## src/rtl/alu_operand_pkg.sv

```systemverilog
// Shared encodings, default widths and immediate-extension helper for the
// ALU operand-select stage.
package alu_operand_pkg;

    localparam int unsigned DW_DEF     = 16;
    localparam int unsigned IMM_W_DEF  = 8;
    localparam int unsigned JMP_W_DEF  = 12;
    localparam int unsigned RA_W_DEF   = 4;
    localparam int unsigned PC_INC_DEF = 2;

    // Working width of ext_imm; callers truncate to their datapath width.
    localparam int unsigned EXT_W = 32;

    typedef enum logic [1:0] {
        SRCA_PC   = 2'd0,
        SRCA_RS1  = 2'd1,
        SRCA_ZERO = 2'd2,
        SRCA_RSVD = 2'd3
    } srca_e;

    typedef enum logic [2:0] {
        SRCB_RS2     = 3'd0,
        SRCB_INC     = 3'd1,
        SRCB_SEXT    = 3'd2,
        SRCB_ZEXT    = 3'd3,
        SRCB_SEXT_S1 = 3'd4,
        SRCB_JSEXT   = 3'd5,
        SRCB_RSVD6   = 3'd6,
        SRCB_RSVD7   = 3'd7
    } srcb_e;

    // Immediate/constant operand for SrcB. RS2 and reserved modes yield zero;
    // the caller supplies RS2 itself. Sign extension works at EXT_W, so
    // truncating the result to any width <= EXT_W stays correct, and the
    // MSB dropped by SEXT<<1 falls out of that truncation.
    function automatic logic [EXT_W-1:0] ext_imm(
        input srcb_e              mode,
        input logic [EXT_W-1:0]   imm,
        input logic [EXT_W-1:0]   jimm,
        input int unsigned        imm_w = IMM_W_DEF,
        input int unsigned        jmp_w = JMP_W_DEF,
        input logic [EXT_W-1:0]   inc   = EXT_W'(PC_INC_DEF)
    );
        logic signed [EXT_W-1:0] s_imm;
        logic signed [EXT_W-1:0] s_jimm;
        logic [EXT_W-1:0]        res;
        s_imm  = $signed(imm  << (EXT_W - imm_w)) >>> (EXT_W - imm_w);
        s_jimm = $signed(jimm << (EXT_W - jmp_w)) >>> (EXT_W - jmp_w);
        res    = '0;
        case (mode)
            SRCB_INC:     res = inc;
            SRCB_SEXT:    res = s_imm;
            SRCB_ZEXT:    res = imm;
            SRCB_SEXT_S1: res = s_imm << 1;
            SRCB_JSEXT:   res = s_jimm;
            default:      res = '0;
        endcase
        return res;
    endfunction

endpackage

```

## src/rtl/operand_forward.sv

```systemverilog
// RAW-hazard bypass for one source register: EX/MEM beats MEM/WB beats the
// register file; register 0 is never bypassed.
module operand_forward
    import alu_operand_pkg::*;
#(
    parameter int unsigned DW   = DW_DEF,
    parameter int unsigned RA_W = RA_W_DEF
) (
    input  logic [RA_W-1:0] rs_addr_i,
    input  logic [DW-1:0]   rf_data_i,
    input  logic            exmem_wr_i,
    input  logic [RA_W-1:0] exmem_addr_i,
    input  logic [DW-1:0]   exmem_data_i,
    input  logic            memwb_wr_i,
    input  logic [RA_W-1:0] memwb_addr_i,
    input  logic [DW-1:0]   memwb_data_i,
    output logic [DW-1:0]   fwd_data_o
);

    // Priority select between the two bypass ports and register-file data.
    always_comb begin
        fwd_data_o = rf_data_i;
        if (rs_addr_i != '0) begin
            if (exmem_wr_i && (exmem_addr_i == rs_addr_i)) begin
                fwd_data_o = exmem_data_i;
            end else if (memwb_wr_i && (memwb_addr_i == rs_addr_i)) begin
                fwd_data_o = memwb_data_i;
            end
        end
    end

endmodule

```

## src/rtl/alu_operand_stage.sv

```systemverilog
// Operand-select stage: forwards RS1/RS2, muxes ALU sources A/B and latches
// them into a one-entry valid/ready output register with flush support.
module alu_operand_stage
    import alu_operand_pkg::*;
#(
    parameter int unsigned DW     = DW_DEF,
    parameter int unsigned IMM_W  = IMM_W_DEF,
    parameter int unsigned JMP_W  = JMP_W_DEF,
    parameter int unsigned RA_W   = RA_W_DEF,
    parameter int unsigned PC_INC = PC_INC_DEF
) (
    input  logic             clk,
    input  logic             reset,
    input  logic             in_valid,
    output logic             in_ready,
    input  logic             flush,
    input  logic [DW-1:0]    PC,
    input  logic [DW-1:0]    D_Rs1,
    input  logic [DW-1:0]    D_Rs2,
    input  logic [RA_W-1:0]  C_Rs1_Addr,
    input  logic [RA_W-1:0]  C_Rs2_Addr,
    input  logic [IMM_W-1:0] D_Imm,
    input  logic [JMP_W-1:0] D_JImm,
    input  logic [1:0]       C_SrcA,
    input  logic [2:0]       C_SrcB,
    input  logic             F_ExMem_Wr,
    input  logic             F_MemWb_Wr,
    input  logic [RA_W-1:0]  F_ExMem_Addr,
    input  logic [RA_W-1:0]  F_MemWb_Addr,
    input  logic [DW-1:0]    F_ExMem_Data,
    input  logic [DW-1:0]    F_MemWb_Data,
    output logic [DW-1:0]    ALU_A,
    output logic [DW-1:0]    ALU_B,
    output logic [DW-1:0]    Store_Data,
    output logic             out_valid,
    input  logic             out_ready
);

    logic [DW-1:0] rs1_fwd;
    logic [DW-1:0] rs2_fwd;
    logic [DW-1:0] src_a;
    logic [DW-1:0] src_b;
    logic          accept;

    logic [DW-1:0] alu_a_q, alu_a_d;
    logic [DW-1:0] alu_b_q, alu_b_d;
    logic [DW-1:0] store_q, store_d;
    logic          valid_q, valid_d;

    operand_forward #(.DW(DW), .RA_W(RA_W)) u_fwd_rs1 (
        .rs_addr_i    (C_Rs1_Addr),
        .rf_data_i    (D_Rs1),
        .exmem_wr_i   (F_ExMem_Wr),
        .exmem_addr_i (F_ExMem_Addr),
        .exmem_data_i (F_ExMem_Data),
        .memwb_wr_i   (F_MemWb_Wr),
        .memwb_addr_i (F_MemWb_Addr),
        .memwb_data_i (F_MemWb_Data),
        .fwd_data_o   (rs1_fwd)
    );

    operand_forward #(.DW(DW), .RA_W(RA_W)) u_fwd_rs2 (
        .rs_addr_i    (C_Rs2_Addr),
        .rf_data_i    (D_Rs2),
        .exmem_wr_i   (F_ExMem_Wr),
        .exmem_addr_i (F_ExMem_Addr),
        .exmem_data_i (F_ExMem_Data),
        .memwb_wr_i   (F_MemWb_Wr),
        .memwb_addr_i (F_MemWb_Addr),
        .memwb_data_i (F_MemWb_Data),
        .fwd_data_o   (rs2_fwd)
    );

    // Source A/B operand multiplexers.
    always_comb begin
        src_a = '0;
        case (srca_e'(C_SrcA))
            SRCA_PC:  src_a = PC;
            SRCA_RS1: src_a = rs1_fwd;
            default:  src_a = '0;
        endcase
        if (srcb_e'(C_SrcB) == SRCB_RS2) begin
            src_b = rs2_fwd;
        end else begin
            src_b = DW'(ext_imm(srcb_e'(C_SrcB), EXT_W'(D_Imm), EXT_W'(D_JImm),
                                IMM_W, JMP_W, EXT_W'(PC_INC)));
        end
    end

    assign in_ready = !valid_q || out_ready;
    assign accept   = in_valid && in_ready && !flush;

    // Output-register next state: flush, then accept, then drain on consume.
    always_comb begin
        alu_a_d = alu_a_q;
        alu_b_d = alu_b_q;
        store_d = store_q;
        valid_d = valid_q;
        if (flush) begin
            valid_d = 1'b0;
        end else if (accept) begin
            alu_a_d = src_a;
            alu_b_d = src_b;
            store_d = rs2_fwd;
            valid_d = 1'b1;
        end else if (out_ready) begin
            valid_d = 1'b0;
        end
    end

    // Output register with synchronous reset.
    always_ff @(posedge clk) begin
        if (reset) begin
            alu_a_q <= '0;
            alu_b_q <= '0;
            store_q <= '0;
            valid_q <= 1'b0;
        end else begin
            alu_a_q <= alu_a_d;
            alu_b_q <= alu_b_d;
            store_q <= store_d;
            valid_q <= valid_d;
        end
    end

    assign ALU_A      = alu_a_q;
    assign ALU_B      = alu_b_q;
    assign Store_Data = store_q;
    assign out_valid  = valid_q;

endmodule

```

## config.mk

```make
export PLATFORM = ihp-sg13g2
export DESIGN_NAME = alu_operand_stage
export DESIGN_NICKNAME = d
export VERILOG_FILES = /design/src/rtl/alu_operand_pkg.sv /design/src/rtl/operand_forward.sv /design/src/rtl/alu_operand_stage.sv
export SDC_FILE = /design/constraint.sdc
export NUM_CORES = 1
export LEC_CHECK = 0
export BUFFER_PORTS_ARGS = -buffer_cell sg13g2_buf_2
export CORE_UTILIZATION = 30
export DETAILED_ROUTE_END_ITERATION = 8
export HOLD_SLACK_MARGIN = 0.03
export PLACE_DENSITY = 0.54
export SLEW_MARGIN = 20
export SYNTH_ARGS = -nofsm -noshare
export SYNTH_HDL_FRONTEND = slang
export SYNTH_SLANG_ARGS = --single-unit
```

## constraint.sdc

```tcl
create_clock -name clk -period 1.89 [get_ports clk]
set_input_delay 0.0945 -clock clk [delete_from_list [all_inputs] [get_ports clk]]
set_output_delay 0.0945 -clock clk [all_outputs]
set_load 0.01 [all_outputs]
```

==> impl_metrics.tcl, run 1 <==
set metrics [dict create \
    r2r_start "out_valid" \
    clock_path_buffers 2 \
    cp-start-kind "input port" \
    r2r_end "ALU_A[1]" \
    overflow 0 \
    viasPerCell 5.692 \
    synthCells 467 \
    final_hold_viol_count 0 \
    rsz0062_at_grt "false" \
    slew_violations 0 \
    io_pins 178 \
    place_congestion 0.5845 \
    nets 835 \
    final_cells 712 \
    dieArea_um2 34400 \
    start_util 0.3077 \
    hold_class "in2reg" \
    peakVddDrop_uv 3908 \
    synth_top_cell_area_share 0.3534 \
    finalCritPeriodShare 0.7173 \
    fin_ws_ns 0.5343 \
    utilization 0.4001 \
    hpwl_mm 17.67 \
    synth_top_area_cell "dfrbpq_1" \
    synth_most_common_cell "nor4_1" \
    cts_inserted_buffers 9 \
    worst-endpoint-required_ns 1.95 \
    path_clk_slew_ns 0.03 \
    reg2regPathDepth 8 \
    dp_cells 696 \
    vias 4053 \
    fillers 1474 \
    drv_cap 0 \
    syn_to_final_growth_pct 30.05 \
    nWellTaps 0 \
    fin_tns_setup_ns 0 \
    synthTopCellsByArea "dfrbpq_1, nor4_1, mux2_1, o21ai_1, nand2b_1" \
    worst_pin_slew_ns 0.4035 \
    min-delay-start "D_Rs2[9]" \
    hold_depth 3 \
    cts_tree "done" \
    antenna_found_initial 0 \
    place_ws_ns 0.3369 \
    core_area_um2 22080 \
    die_h_um 185.5 \
    cts-root-buf "buf_8" \
    drv_fanout 0 \
    syn_area_um2 6793 \
    drt_iter0_markers 270 \
    wl_mm 20.43 \
    wl_per_cell_um 28.70 \
    clock_skew_ns 0.004166 \
    antenna_left 0 \
    final_cell_area_um2 8834 \
    power.total_mw 2.606 \
    synthTopCellsByCount "nor4_1, dfrbpq_1, o21ai_1" \
    grt_pass1_vias 4226 \
    worstPathMaxFanout 8 \
    grt_pass1_wl_mm 30.23 \
    diodes 0 \
    ys.flop_type "dfrbpq_1" \
    dpl_cell_area_um2 8584 \
    hold_end "ALU_B[9]" \
    cts.htree.levels 3 \
    port-buffer-count 177 \
    status "finished, final reports clean" \
    fp.dieW_um 185.5 \
    multiInputGateArea_um2 3850 \
    grtUsageTotal 0.07865 \
    setup-violations-final 0 \
    postSynthAreaPerCell_um2 14.55 \
    cts-hold-fix-buffers 0 \
    synth_seq_area_share 0.3534 \
    slew_headroom 0.8391 \
    worstSetupPathType "in2reg" \
    p_per_area_nw_per_um2 295.0 \
    seq_area_um2 2400 \
    ctsResizeCount 0 \
    ys_ff_latch 49 \
    cts.sinks 49 \
    post_cts.repair.setup_buffers 0 \
    clock_latency_ns 0.18 \
    clock.fmax_ghz 0.7377 \
    synth.distinct_cells 35 \
    firstDrtPassIters 4 \
    drive_gt1_frac 0.2879 \
    drc 0 \
    period_minus_slack_ns 1.356 \
    hold_slack_ns 0.1187 \
    core.rowCount 39 \
    cp.arrival_ns 1.41 \
    synth_warnings 1 \
    grt_start_max_net_pins 9 \
    regToRegSetupSlack_ns 0.60 \
    p_leak_nw 858.7 \
    cp-end-kind "flop" \
]
==> kinds of logic (layout without fill, tap and decap cells) <==
kind of cell    after synthesis  count (layout)  share of synthesized area
buf+inv                      46             243                    0.07879
compound gates               80              80                     0.1156
mux                          24              24                    0.06410
simple gates                251             251                     0.3528
other cells                   1              49                   0.001068
flops                        49              49                     0.3534
xor+xnor                     16              16                    0.03419
==> layout by cell type (no fill, tap or decap), types with 18 or more instances in the layout <==
cell type,instances
a21oi_1,24
and2_1,22
buf_1,39
buf_2,180
dfrbpq_1,49
mux2_1,24
nand2_1,23
nand2b_1,43
nand3_1,18
nor2_1,35
nor3_1,23
nor4_1,50
o21ai_1,44
tiehi,49
==> worst max-delay path, cell delays in order <==
cell,delay (ns)
buf_2,0.09
or4_1,0.21
and2_1,0.09
a22oi_1,0.29
buf_2,0.22
buf_1,0.17
nand3b_1,0.10
nand2b_1,0.07
nand3_1,0.06
==> state kept, by name (all words and copies together) (netlist names) <==
signal and flops:
ALU_A 16, ALU_B 16, Store_Data 16, out_valid 1
==> how the worst max path moves through the flow <==
stage,to,from,cells after the start,slack (ns)
floorplan,ALU_B[4],C_Rs2_Addr[1],9,0.81
global placement,ALU_B[9],C_Rs2_Addr[0],9,0.40
detailed placement,ALU_B[10],C_Rs2_Addr[0],9,0.34
CTS,ALU_B[10],C_Rs2_Addr[0],9,0.54
global route,ALU_A[6],out_valid,8,0.42
finish,ALU_B[10],C_Rs2_Addr[0],9,0.53
==> power breakdown <==
group          internal [mW]  switching, mW
Clock                  0.362          0.288
Sequential              1.47         0.0220
Combinational          0.218          0.241
==> area by class of cell <==
class / instances / area share
clock buffers: 9 / 0.02403
clock inverters: 7 / 0.004313
inverters: 7 / 0.004313
multi-input cells: 371 / 0.4358
flip-flops and latches: 49 / 0.2717
tie cells: 49 / 0.04025
repair buffers: 220 / 0.2196
==> metal layers <==
layer,global-route usage,share of wire,wire length (um),vias to the layer above
Metal1,-,-,-,2150
Metal2,0.1988,0.54,11090,1829
Metal3,0.1235,0.44,8947,74
Metal4,0,0.020,400,0
Metal5,0,0,0,-
Power figures use the tool's default switching activity.
==> run 2, diff against run 1 <==
==> constraint.sdc (replaced) <==
create_clock -name clk -period 1.25 [get_ports clk]
set_input_delay 0.0625 -clock clk [delete_from_list [all_inputs] [get_ports clk]]
set_output_delay 0.0625 -clock clk [all_outputs]
set_load 0.01 [all_outputs]
==> impl_metrics.tcl, run 2 (synthesis gave the netlist of run 1 again) <==
set metrics [dict create \
    final_hold_viol_count 0 \
    peakVddDrop_uv 5648 \
    wl_metal3_mm 9.407 \
    status "finished, final reports clean" \
    io_pins 178 \
    reg2regPathDepth 8 \
    start_util 0.3077 \
    dp_cells 710 \
    p_leak_nw 843.8 \
    cts_tree "done" \
    grt_pass1_vias 4286 \
    worst-endpoint-required_ns 1.28 \
    cp-end-kind "flop" \
    cp-start-kind "flop" \
    wirelength_metal2_mm 11.22 \
    finalCritPeriodShare 0.9534 \
    hold_end "out_valid" \
    r2r_end "ALU_A[10]" \
    min-delay-start "flush" \
    clock.fmax_ghz 0.8391 \
    mostFrequentLayoutCell "buf_2" \
    overflow 0 \
    nets 850 \
    utilization 0.4140 \
    core.rowCount 39 \
    r2r_start "out_valid" \
    seq_area_um2 2400 \
    wl_mm 21.02 \
    port-buffer-count 177 \
    firstDrtPassIters 4 \
    fillers 1469 \
    hold_depth 3 \
    clock_skew_ns 0.004620 \
    cts-hold-fix-buffers 0 \
    fin_ws_ns 0.05823 \
    antenna_found_initial 0 \
    cts_inserted_buffers 9 \
    cp_common_cell "buf_8" \
    place_ws_ns -0.02745 \
    layout_common_cells "buf_2, dfrbpq_1, tiehi" \
    drv_cap 0 \
    slew_headroom 0.8551 \
    drc 0 \
    fp.dieW_um 185.5 \
    drive_gt1_frac 0.3164 \
    setup-violations-final 0 \
    vias 4146 \
    worstSetupPathType "reg2reg" \
    path_clk_slew_ns 0.03 \
    drt_iter0_markers 219 \
    slew_violations 0 \
    final_cells 727 \
    clock_path_buffers 2 \
    regToRegSetupSlack_ns 0.06 \
    final_cell_area_um2 9141 \
    cp.arrival_ns 1.22 \
    worst_pin_slew_ns 0.3632 \
    p_per_area_nw_per_um2 436.1 \
    period_minus_slack_ns 1.192 \
    drv_fanout 0 \
    diodes 0 \
    wl_per_cell_um 28.91 \
    grt_pass1_wl_mm 30.66 \
    wl_metal4_um 390 \
    hold_class "in2reg" \
    syn_to_final_growth_pct 34.56 \
    hpwl_mm 17.92 \
    multiInputGateArea_um2 3925 \
    crit_path_top_delay_cell "dfrbpq_1" \
    core_area_um2 22080 \
    worstPathMaxFanout 8 \
    dpl_cell_area_um2 8802 \
    clock_latency_ns 0.18 \
    nWellTaps 0 \
    viasPerCell 5.703 \
    grtUsageTotal 0.07969 \
    cts.htree.levels 3 \
    cts-root-buf "buf_8" \
    die_h_um 185.5 \
    crit_chain "nand2b_2 > nand3b_1 > buf_8 > buf_8 > buf_1 > nor3_2 > a21oi_1 > nor4_1" \
    grt_start_max_net_pins 9 \
    dieArea_um2 34400 \
    place_congestion 0.5871 \
    cts.sinks 49 \
    max_stage_delay_ns 0.18 \
    antenna_left 0 \
]
==> run 2: cell count changes in the layout (fill, tap and decap cells not counted), sizes merged <==
cell  previous run  this run
buf            229       244
==> run 2: worst max path at each step <==
stage | end | cells after the start | slack, ns | from
floorplan | ALU_A[10] | 8 | 0.20 | out_valid
global placement | Store_Data[11] | 9 | 0.02 | C_Rs2_Addr[0]
detailed placement | Store_Data[13] | 9 | -0.03 | C_Rs2_Addr[0]
CTS | ALU_A[10] | 8 | 0.08 | out_valid
global route | ALU_A[10] | 8 | -0.02 | out_valid
finish | ALU_A[10] | 8 | 0.06 | out_valid
==> run 2: per-layer routing <==
layer,vias up,GRT usage,share of wire
Metal5,-,0,0
Metal3,82,0.1271,0.45
Metal4,0,0,0.019
Metal2,1887,0.1988,0.53
Metal1,2177,-,-
==> run 2: final cells by class <==
class,instances,area share
Clock buffer,9,0.02322
Timing Repair Buffer,235,0.2376
Sequential cell,49,0.2626
Inverter,7,0.004168
Multi-Input combinational cell,371,0.4293
Clock inverter,7,0.004168
Tie cell,49,0.03890
==> run 2: timing repair <==
action	CTS	global route
resized for setup	0	12
setup endpoints to repair	0	11
setup buffers	0	1
==> run 2: critical path, delay by kind of cell (launching register included) <==
kind	cells	cell delay (ns)
compound gates	1	0.06
buf+inv	3	0.32
flops	1	0.18
simple gates	4	0.49
==> run 2: power breakdown <==
part / switching [mW] / internal (mW) / total [mW]
combinational: 0.378 / 0.355 / 0.733
sequential: 0.0317 / 2.23 / 2.26
clock: 0.446 / 0.548 / 0.994
==> run 2: metrics by stage <==
stage               power, mW  setup TNS, ns  hold slack, ns
detailed placement      3.004       -0.07744          0.2774
global route            4.155       -0.03542         0.08556
CTS                     4.013              0         0.07970
global placement        2.993              0          0.2715
finish                  3.986              0         0.09440
floorplan               2.663              0          0.1841
==> run 3, diff against run 2 <==
--- a/config.mk
+++ b/config.mk
@@ -9,8 +9,9 @@
 export CORE_UTILIZATION = 30
 export DETAILED_ROUTE_END_ITERATION = 8
 export HOLD_SLACK_MARGIN = 0.03
-export PLACE_DENSITY = 0.54
+export PLACE_DENSITY = 0.55
 export SLEW_MARGIN = 20
 export SYNTH_ARGS = -nofsm -noshare
 export SYNTH_HDL_FRONTEND = slang
+export SYNTH_HIERARCHICAL = 1
 export SYNTH_SLANG_ARGS = --single-unit
==> impl_metrics.tcl, run 3 <==
set metrics [dict create \
    cts_tree "done" \
    cts_inserted_buffers 9 \
    p_comb_frac 0.202 \
    synthCells 389 \
    drive_gt1_frac 0.3572 \
    cp-start-kind "input port" \
    final_cell_area_um2 9478 \
    worstPathMaxFanout 8 \
    hold_end "out_valid" \
    finalCritPeriodShare 1.002 \
    syn_to_final_growth_pct 49.30 \
    worstSetupPathType "in2reg" \
    cts.htree.levels 3 \
    path_clk_slew_ns 0.03 \
    clock_skew_ns 0.003183 \
    drc 0 \
    mostFrequentLayoutCell "buf_2" \
    fillers 1306 \
    synth_top_cell_area_share 0.3781 \
    overflow 0 \
    diodes 0 \
    cts.sinks 49 \
    clock.fmax_ghz 0.7985 \
    place_congestion 0.6166 \
    status "finished, violations left" \
    port-buffer-count 177 \
    p_clk_frac 0.243 \
    grt_start_max_net_pins 9 \
    wirelength_metal2_mm 11.01 \
    power_frac_seq 0.555 \
    synthTopCellsByArea "dfrbpq_1, mux2_1, a21oi_1, nand2_1, xor2_1" \
    drv_cap 0 \
    core.rowCount 38 \
    p_leak_nw 766.4 \
    switching_share 0.2035 \
    wl_metal4_um 504 \
    r2r_end "Store_Data[7]" \
    hpwl_mm 16.93 \
    r2r_start "out_valid" \
    worst-endpoint-required_ns 1.31 \
    syn_area_um2 6349 \
    clock_path_buffers 2 \
    utilization 0.4552 \
    wl_metal3_mm 8.224 \
    postSynthAreaPerCell_um2 16.32 \
    power.total_mw 4.035 \
    peakVddDrop_uv 5732 \
    cp-end-kind "flop" \
    die_h_um 180.5 \
    p_sw_mw 0.8213 \
    reg2regPathDepth 7 \
    clock_latency_ns 0.18 \
    antenna_left 0 \
    synth_most_common_cell "mux2_1" \
    ys.flop_type "dfrbpq_1" \
    hold_class "in2reg" \
    fin_ws_ns -0.002330 \
    io_pins 178 \
    drt_iter0_markers 175 \
    dpl_cell_area_um2 8718 \
    layout_common_cells "buf_2, mux2_1, buf_1" \
    drv_fanout 0 \
    nWellTaps 0 \
    wl_mm 19.74 \
    synth_warnings 5 \
    worst_pin_slew_ns 0.2827 \
    core_area_um2 20820 \
    firstDrtPassIters 4 \
    synth_seq_area_share 0.3781 \
    rsz0062_at_grt "true" \
    vias 3679 \
    synthTopCellsByCount "mux2_1, nand2_1, dfrbpq_1" \
    p_per_area_nw_per_um2 425.7 \
    ys_ff_latch 49 \
    cp.arrival_ns 1.31 \
    nets 806 \
    violations "negative setup slack" \
    fp.dieW_um 180.5 \
    setup-violations-final 1 \
    wl_per_cell_um 28.90 \
    min-delay-start "in_valid" \
    dieArea_um2 32570 \
    slew_violations 0 \
    period_minus_slack_ns 1.252 \
    route.top_layer_used "Metal4" \
    startpoint "F_ExMem_Addr[0]" \
    grtUsageTotal 0.08015 \
    synth.distinct_cells 28 \
    regToRegSetupSlack_ns 0.14 \
    final_hold_viol_count 0 \
    synth_top_area_cell "dfrbpq_1" \
    slew_headroom 0.8873 \
    start_util 0.3049 \
    antenna_found_initial 0 \
    hold_depth 3 \
    cts-root-buf "buf_8" \
    grt_pass1_wl_mm 29.03 \
    internal-power_mw 3.213 \
    grt_pass1_vias 3966 \
    viasPerCell 5.387 \
]
## run 3: metal layers
metal   up-vias  GRT usage
Metal5        -          0
Metal3       71     0.1211
Metal1     1939          -
Metal2     1669     0.2088
Metal4        0  0.0009604
## run 3: area by class of cell
| type | instances | area (um2) | share of cell area |
|---|---|---|---|
| tie | 49 | 355.6 | 0.03752 |
| multi-input combinational | 310 | 3808 | 0.4018 |
| clock inverter | 7 | 38.10 | 0.004020 |
| clock buffer | 9 | 212.3 | 0.02240 |
| timing repair buffer | 256 | 2647 | 0.2793 |
| inverter | 3 | 16.33 | 0.001723 |
| sequential | 49 | 2400 | 0.2533 |
## run 3: metrics by stage
stage	instances	hold WS, ns	setup WS [ns]	setup TNS [ns]
6_report	683	0.08666	-0.002330	-0.002330
5_1_grt	683	0.08015	-0.06252	-0.6587
4_1_cts	678	0.07411	0.002429	0
3_5_place_dp	659	0.2133	-0.2286	-6.080
3_3_place_gp	659	0.2155	-0.2259	-5.565
2_1_floorplan	437	0.1212	-0.1088	-0.6728
## run 3: cell families after synthesis
| group | after synthesis | share of synthesized area |
|---|---|---|
| other cells | 1 | 0.001143 |
| buf+inv | 29 | 0.04201 |
| flops | 49 | 0.3781 |
| simple gates | 131 | 0.1775 |
| compound gates | 77 | 0.1189 |
| mux | 86 | 0.2458 |
| xor+xnor | 16 | 0.03658 |
## run 3: how the worst max path moves through the flow
stage,endpoint,cells past startpoint,slack (ns)
6_report,ALU_B[2],11,-0.002
4_1_cts,ALU_B[6],11,0.002
2_1_floorplan,ALU_B[6],10,-0.11
5_1_grt,ALU_B[2],11,-0.06
3_3_place_gp,ALU_B[8],11,-0.23
3_5_place_dp,ALU_B[8],11,-0.23
## run 3: critical path, cell delays in order
cell,delay (ns)
buf_16,0.06
xor2_1,0.10
nor3_1,0.11
nand3_1,0.13
buf_1,0.11
a21oi_2,0.07
buf_8,0.10
mux2_2,0.19
mux2_1,0.12
a221oi_1,0.16
a21oi_1,0.09
## run 3: power groups by stage
stage               Clock [mW]  Combinational (mW)  Sequential, mW
floorplan                    0               0.370            2.27
global placement             0               0.733            2.26
detailed placement           0               0.741            2.26
CTS                       1.01               0.750            2.24
global route              1.08               0.884            2.25
finish                   0.981               0.814            2.24
## run 3: what timing repair did
action | CTS | global route
gates resized for setup | 1 | 50
pin swaps | 5 | 17
hold buffers | 2 | 0
hold endpoints to repair | 2 | 0
setup buffers | 1 | 5
cloned | 0 | 0
setup endpoints to repair | 6 | 27
